File: src/rtl/transfer_samples_seq.sv
// transfer_samples_seq: sequences one ADC sample transfer per RDY request.
// A transfer is: WAIT (pre-read settle), L1A_RD (L1A FIFO pop), STRT, then
// NCHIP RD_ENA cycles per enabled channel, with one NEXT_CH cycle between
// channels. Requests that arrive while a transfer runs are queued in a
// saturating pending counter. If that counter is full, OVR is set.
// All outputs are flops that carry the values of the state being occupied.
module transfer_samples_seq #(
    parameter int NCHAN    = 16,
    parameter int NCHIP    = 6,
    parameter int WAIT_CNT = 4,
    parameter int L1A_CNT  = 2,
    parameter int PDEPTH   = 7
) (
    input  logic             CLK,
    input  logic             RST_B,
    input  logic             RDY,
    input  logic             JTAG_MODE,
    input  logic [NCHAN-1:0] CHAN_MASK,
    input  logic             OVR_CLR,
    output logic [3:0]       CHAN,
    output logic [2:0]       CHIP,
    output logic             L1A_RD_EN,
    output logic             RDENA,
    output logic             BUSY,
    output logic             DONE,
    output logic             OVR,
    output logic [2:0]       XSTATE
);

    typedef enum logic [2:0] {
        S_IDLE    = 3'd0,
        S_NEXT_CH = 3'd1,
        S_L1A_RD  = 3'd2,
        S_RD_ENA  = 3'd3,
        S_STRT    = 3'd4,
        S_WAIT    = 3'd5
    } state_t;

    localparam logic [15:0] WAIT_LAST = 16'(WAIT_CNT - 1);
    localparam logic [15:0] L1A_LAST  = 16'(L1A_CNT - 1);
    localparam logic [15:0] CHIP_LAST = 16'(NCHIP - 1);
    localparam logic [3:0]  PEND_MAX  = 4'(PDEPTH);

    // Returns {found, index} of the lowest set mask bit at or above 'from'.
    function automatic logic [4:0] find_chan(input logic [NCHAN-1:0] mask,
                                             input logic [4:0]       from);
        logic [4:0] res;
        res = 5'd0;
        for (int i = NCHAN - 1; i >= 0; i--) begin
            res = (mask[i] && (5'(i) >= from)) ? {1'b1, 4'(i)} : res;
        end
        return res;
    endfunction

    state_t           r_state;
    logic [15:0]      r_cnt;
    logic [NCHAN-1:0] r_mask;
    logic [3:0]       r_pend;
    logic             r_ovr;
    logic [3:0]       r_chan;
    logic [2:0]       r_chip;
    logic             r_l1a;
    logic             r_rdena;
    logic             r_busy;
    logic             r_done;

    state_t           w_state_nxt;
    logic [15:0]      w_cnt_nxt;
    logic [3:0]       w_chan_nxt;
    logic             w_start_req;
    logic             w_start;
    logic             w_done_nxt;
    logic             w_rd_nxt;
    logic             w_ovr_set;
    logic [4:0]       w_first;
    logic [4:0]       w_next;

    // Start condition and channel search over the captured mask.
    always_comb begin
        w_start_req = (RDY || (r_pend != 4'd0)) && !JTAG_MODE &&
                      (CHAN_MASK != {NCHAN{1'b0}});
        w_first     = find_chan(r_mask, 5'd0);
        w_next      = find_chan(r_mask, {1'b0, r_chan} + 5'd1);
    end

    // Next-state, counter and next-output logic of the transfer sequencer.
    always_comb begin
        w_state_nxt = r_state;
        w_cnt_nxt   = r_cnt;
        w_chan_nxt  = r_chan;
        w_start     = 1'b0;
        w_done_nxt  = 1'b0;
        case (r_state)
            S_IDLE: begin
                w_cnt_nxt = 16'd0;
                if (w_start_req) begin
                    w_state_nxt = S_WAIT;
                    w_start     = 1'b1;
                end else begin
                    w_state_nxt = S_IDLE;
                end
            end
            S_WAIT: begin
                if (r_cnt == WAIT_LAST) begin
                    w_state_nxt = S_L1A_RD;
                    w_cnt_nxt   = 16'd0;
                end else begin
                    w_cnt_nxt   = r_cnt + 16'd1;
                end
            end
            S_L1A_RD: begin
                if (r_cnt == L1A_LAST) begin
                    w_state_nxt = S_STRT;
                    w_cnt_nxt   = 16'd0;
                    w_chan_nxt  = w_first[4] ? w_first[3:0] : 4'd0;
                end else begin
                    w_cnt_nxt   = r_cnt + 16'd1;
                end
            end
            S_STRT: begin
                w_state_nxt = S_RD_ENA;
                w_cnt_nxt   = 16'd0;
            end
            S_RD_ENA: begin
                if (r_cnt == CHIP_LAST) begin
                    w_cnt_nxt = 16'd0;
                    if (w_next[4]) begin
                        w_state_nxt = S_NEXT_CH;
                        w_chan_nxt  = w_next[3:0];
                    end else begin
                        // Last read of the transfer: DONE follows, and a
                        // queued request may restart without passing IDLE.
                        w_done_nxt = 1'b1;
                        if (w_start_req) begin
                            w_state_nxt = S_WAIT;
                            w_start     = 1'b1;
                        end else begin
                            w_state_nxt = S_IDLE;
                        end
                    end
                end else begin
                    w_cnt_nxt = r_cnt + 16'd1;
                end
            end
            S_NEXT_CH: begin
                w_state_nxt = S_RD_ENA;
                w_cnt_nxt   = 16'd0;
            end
            default: begin
                w_state_nxt = S_IDLE;
                w_cnt_nxt   = 16'd0;
            end
        endcase
        w_rd_nxt  = (w_state_nxt == S_STRT) || (w_state_nxt == S_RD_ENA) ||
                    (w_state_nxt == S_NEXT_CH);
        w_ovr_set = RDY && !w_start && (r_pend == PEND_MAX);
    end

    // State, counter and registered outputs.
    always_ff @(posedge CLK or negedge RST_B) begin
        if (!RST_B) begin
            r_state <= S_IDLE;
            r_cnt   <= 16'd0;
            r_chan  <= 4'd0;
            r_chip  <= 3'd0;
            r_l1a   <= 1'b0;
            r_rdena <= 1'b0;
            r_busy  <= 1'b0;
            r_done  <= 1'b0;
        end else begin
            r_state <= w_state_nxt;
            r_cnt   <= w_cnt_nxt;
            r_chan  <= w_rd_nxt ? w_chan_nxt : 4'd0;
            r_chip  <= (w_state_nxt == S_RD_ENA) ? w_cnt_nxt[2:0] : 3'd0;
            r_l1a   <= (w_state_nxt == S_L1A_RD);
            r_rdena <= w_rd_nxt;
            r_busy  <= (w_state_nxt != S_IDLE);
            r_done  <= w_done_nxt;
        end
    end

    // Channel mask is frozen at transfer start for the whole transfer.
    always_ff @(posedge CLK or negedge RST_B) begin
        if (!RST_B) begin
            r_mask <= {NCHAN{1'b0}};
        end else if (w_start) begin
            r_mask <= CHAN_MASK;
        end else begin
            r_mask <= r_mask;
        end
    end

    // Pending request counter and sticky overflow flag (set beats clear).
    always_ff @(posedge CLK or negedge RST_B) begin
        if (!RST_B) begin
            r_pend <= 4'd0;
            r_ovr  <= 1'b0;
        end else begin
            if (RDY && !w_start) begin
                r_pend <= (r_pend == PEND_MAX) ? r_pend : r_pend + 4'd1;
            end else if (!RDY && w_start) begin
                r_pend <= r_pend - 4'd1;
            end else begin
                r_pend <= r_pend;
            end
            if (w_ovr_set) begin
                r_ovr <= 1'b1;
            end else if (OVR_CLR) begin
                r_ovr <= 1'b0;
            end else begin
                r_ovr <= r_ovr;
            end
        end
    end

    assign CHAN      = r_chan;
    assign CHIP      = r_chip;
    assign L1A_RD_EN = r_l1a;
    assign RDENA     = r_rdena;
    assign BUSY      = r_busy;
    assign DONE      = r_done;
    assign OVR       = r_ovr;
    assign XSTATE    = r_state;

endmodule

File: config.mk
export PLATFORM = ihp-sg13g2
export DESIGN_NAME = transfer_samples_seq
export DESIGN_NICKNAME = d
export VERILOG_FILES = /design/src/rtl/transfer_samples_seq.sv
export SDC_FILE = /design/constraint.sdc
export NUM_CORES = 1
export LEC_CHECK = 0
export ABC_CLOCK_PERIOD_IN_PS = 3000
export BUFFER_PORTS_ARGS = -buffer_cell sg13g2_buf_2
export CORE_UTILIZATION = 30
export CTS_CLUSTER_SIZE = 6
export DETAILED_ROUTE_END_ITERATION = 12
export GPL_TIMING_DRIVEN = 0
export PLACE_DENSITY_LB_ADDON = 0.08
export SYNTH_ARGS = -nofsm -noshare
export SYNTH_HDL_FRONTEND = slang
export SYNTH_SLANG_ARGS = --single-unit
File: constraint.sdc
create_clock -name CLK -period 3 [get_ports CLK]
set_clock_uncertainty 0.05 [all_clocks]
set_input_delay 0.3 -clock CLK [delete_from_list [all_inputs] [get_ports CLK]]
set_output_delay 0.3 -clock CLK [all_outputs]
set_load 0.1 [all_outputs]
==> summary.txt <==
Period Utilization, post-route -> 86.0%
fillers -> 1191
Metal2 wire length -> 5560 µm
Critical Path Fanout Max -> 8
WP data required -> 3.07 ns
final instance area -> 6110 µm²
VDD IR max -> 0.00306 V
Slew headroom -> 89.5%
Area growth syn-to-layout -> 11.1%
cells after synthesis -> 350
root buf cell -> buf_4
Final Net Count -> 436
DRT antenna net count -> 0
n_diodes -> 0
Avg Cell Area, Syn -> 15.7 µm²
clock sink total -> 51
length of routed Metal4 wiring -> 182 µm
share of layout cells above drive strength 1 -> 13.2%
hold_buf cts -> 0
arrival time at the worst endpoint -> 2.65 ns
WL/cell -> 27.2 µm
Hold Path Depth -> 3
r2r startpoint -> r_cnt[11]
RSZ-0062 raised after global routing -> no
post-route setup TNS -> 0 ns
mapped cell area -> 5500 µm²
Buffers & Inverters on Critical Path -> 4
CTS buffer count -> 9
GP Congestion -> 0.499
IO Count -> 36
gr usage total -> 5.53%
initial antenna violation count -> 0
area of placed instances -> 5960 µm²
max-fanout violation count -> 0
Hold Crit Start -> CHAN_MASK[4]
PwrDens -> 438 nW/µm²
Critical R2R Capture -> r_mask[12]
crit-path leading delay family -> simple AND/OR/NAND/NOR gates
Max Cap Viol -> 0
Highest Signal Layer -> Metal4
Vias -> 2666
FP Rows -> 35
fin crit period -> 2.58 ns
chip height -> 170 µm
global route total overflow -> 0
post-synth net total -> 371
Synth warnings -> 1
CP Class -> reg2reg
Slew @ Worst Pin -> 0.263 ns
post-synthesis sequential area ratio -> 45.4%
# Taps -> 0
Detailed Place HPWL -> 8870 µm
post-CTS setup buffers -> 0
DRT Pass-1 Iters -> 4
post_cts resized -> 0
CP Capture Type -> register
largest area contributor in the synthesized netlist -> dfrbpq_1
Reg2Reg Setup Slack -> 0.42 ns
Synth area leaders -> dfrbpq_1 45%, o21ai_1 5.8%, nor2_1 5.7%
Hold Crit Endpoint -> r_mask[4]
Max Clock Freq -> 388 MHz
Unique masters post-synth -> 31
top_reg_cell synth -> dfrbpq_1
vias per inst -> 6.38
final hold vios -> 0
Initial Utilization -> 30.8%
final WL -> 11400 µm
1st-iter DRT viols -> 156
port bufs -> 35
CTS clk-pin slew, worst paths -> 0.05 ns
Post-route DRC -> 0
first-pass GRT wire length -> 18000 µm
most frequent cell after synthesis -> dfrbpq_1
Worst path max stage delay -> 0.33 ns
status -> complete, no violations
Slew Limit Fails -> 0
largest net degree at the start of global routing -> 9
Hold Crit Class -> in2reg
die footprint -> 29000 µm²
final setup vio count -> 0
R2R depth -> 11
# H-tree levels -> 3
CTS tree -> built
Lkg Pwr -> 753 nW
vias in the first global route -> 2787
post-synth top area share -> 45.4%
Slowest cell on crit path -> or4_2
Die Wd -> 170 µm
worst skew pair latency -> 0.24 ns
Post-synth top cells -> 51 x dfrbpq_1, 43 x nor2_1, 35 x o21ai_1, 28 x nand2_1, 21 x a21oi_1
Critical Path, Cell by Cell -> nor4_2 -> and4_1 -> nand3_1 -> or4_2 -> o21ai_1 -> and2_1 -> buf_8 -> buf_1 -> buf_16 -> buf_1 -> mux2_1
startpoint types -> register
clk buf depth -> 2
critical path's most frequent cell -> buf_1
wire length on Metal3 -> 5610 µm
Seq cells post-synth -> 51
core region area -> 17800 µm²
metrics by stage:
step	total power [mW]	worst slack [ns]	cells	hold WS, ns	utilization, %
2_1_floorplan	2.13	0.951	350	0.249	-
3_3_place_gp	2.40	0.904	385	0.234	32.6
3_5_place_dp	2.42	0.399	404	0.234	33.4
6_report	2.68	0.421	418	0.176	34.3
4_1_cts	2.71	0.374	418	0.164	34.3
5_1_grt	2.86	0.169	418	0.161	34.3
power by group:
group | switching (mW) | total [mW] | internal [mW]
Combinational | 0.686 | 1.08 | 0.393
Clock | 0.163 | 0.279 | 0.116
Sequential | 0.134 | 1.32 | 1.18
worst max-delay path by stage:
| stage | startpoint | endpoint | slack, ns | depth (start not counted) |
|---|---|---|---|---|
| after floorplan | CHAN[1] | r_pend[0] | 0.95 | 10 |
| after global placement | r_cnt[11] | r_pend[0] | 0.90 | 9 |
| after detailed placement | CHAN[3] | r_mask[12] | 0.40 | 12 |
| after CTS | CHAN[0] | r_mask[12] | 0.37 | 13 |
| after global routing | CHAN[0] | r_mask[14] | 0.17 | 13 |
| final | r_cnt[11] | r_mask[12] | 0.42 | 11 |
metal layers:
layer   up-vias  global-route usage, %
Metal3       35                   9.79
Metal1     1406                      -
Metal5        -                      0
Metal2     1225                   12.6
Metal4        0                      0
flip-flops by register name (all words and copies together), names as in the netlist:
| signal | cells |
|---|---|
| CHIP | 3 |
| r_pend | 4 |
| DONE | 1 |
| XSTATE | 3 |
| r_cnt | 16 |
| RDENA | 1 |
| CHAN | 4 |
| L1A_RD_EN | 1 |
| r_mask | 16 |
| OVR | 1 |
| BUSY | 1 |
tightest hold or removal path, stage by stage:
cell and delay (ns):
buf_2 0.06, nand2_1 0.03, o21ai_1 0.04
cell usage in the layout (no fill, tap or decap), types with 11 or more instances in the layout:
cell and instances:
dfrbpq_1 51, nor2_1 43, buf_2 38, o21ai_1 35, nand2_1 28, buf_1 24, a21oi_1 21, inv_1 19
mux2_1 15, nand3_1 14, nand2b_1 14, a22oi_1 13, and2_1 11
cell families after synthesis:
family,after synthesis,synth area share (%)
AOI/OAI and AO/OA,82,14.9
muxes,15,4.95
and+or+nand+nor,161,26.3
DFF,51,45.4
xor gates and xnor gates,16,4.22
buffers and inverters,25,4.22
layout make-up:
cell class / count / area [µm²] / share of cell area [%]
Timing Repair Buffer: 54 / 455 / 7.45
Clock buffer: 9 / 131 / 2.14
Clock inverter: 5 / 27.2 / 0.445
Inverter: 14 / 76.2 / 1.25
Buffer: 11 / 156 / 2.55
Sequential cell: 51 / 2500 / 40.9
Multi-Input combinational cell: 274 / 2770 / 45.3
Power figures use the tool's default switching activity.
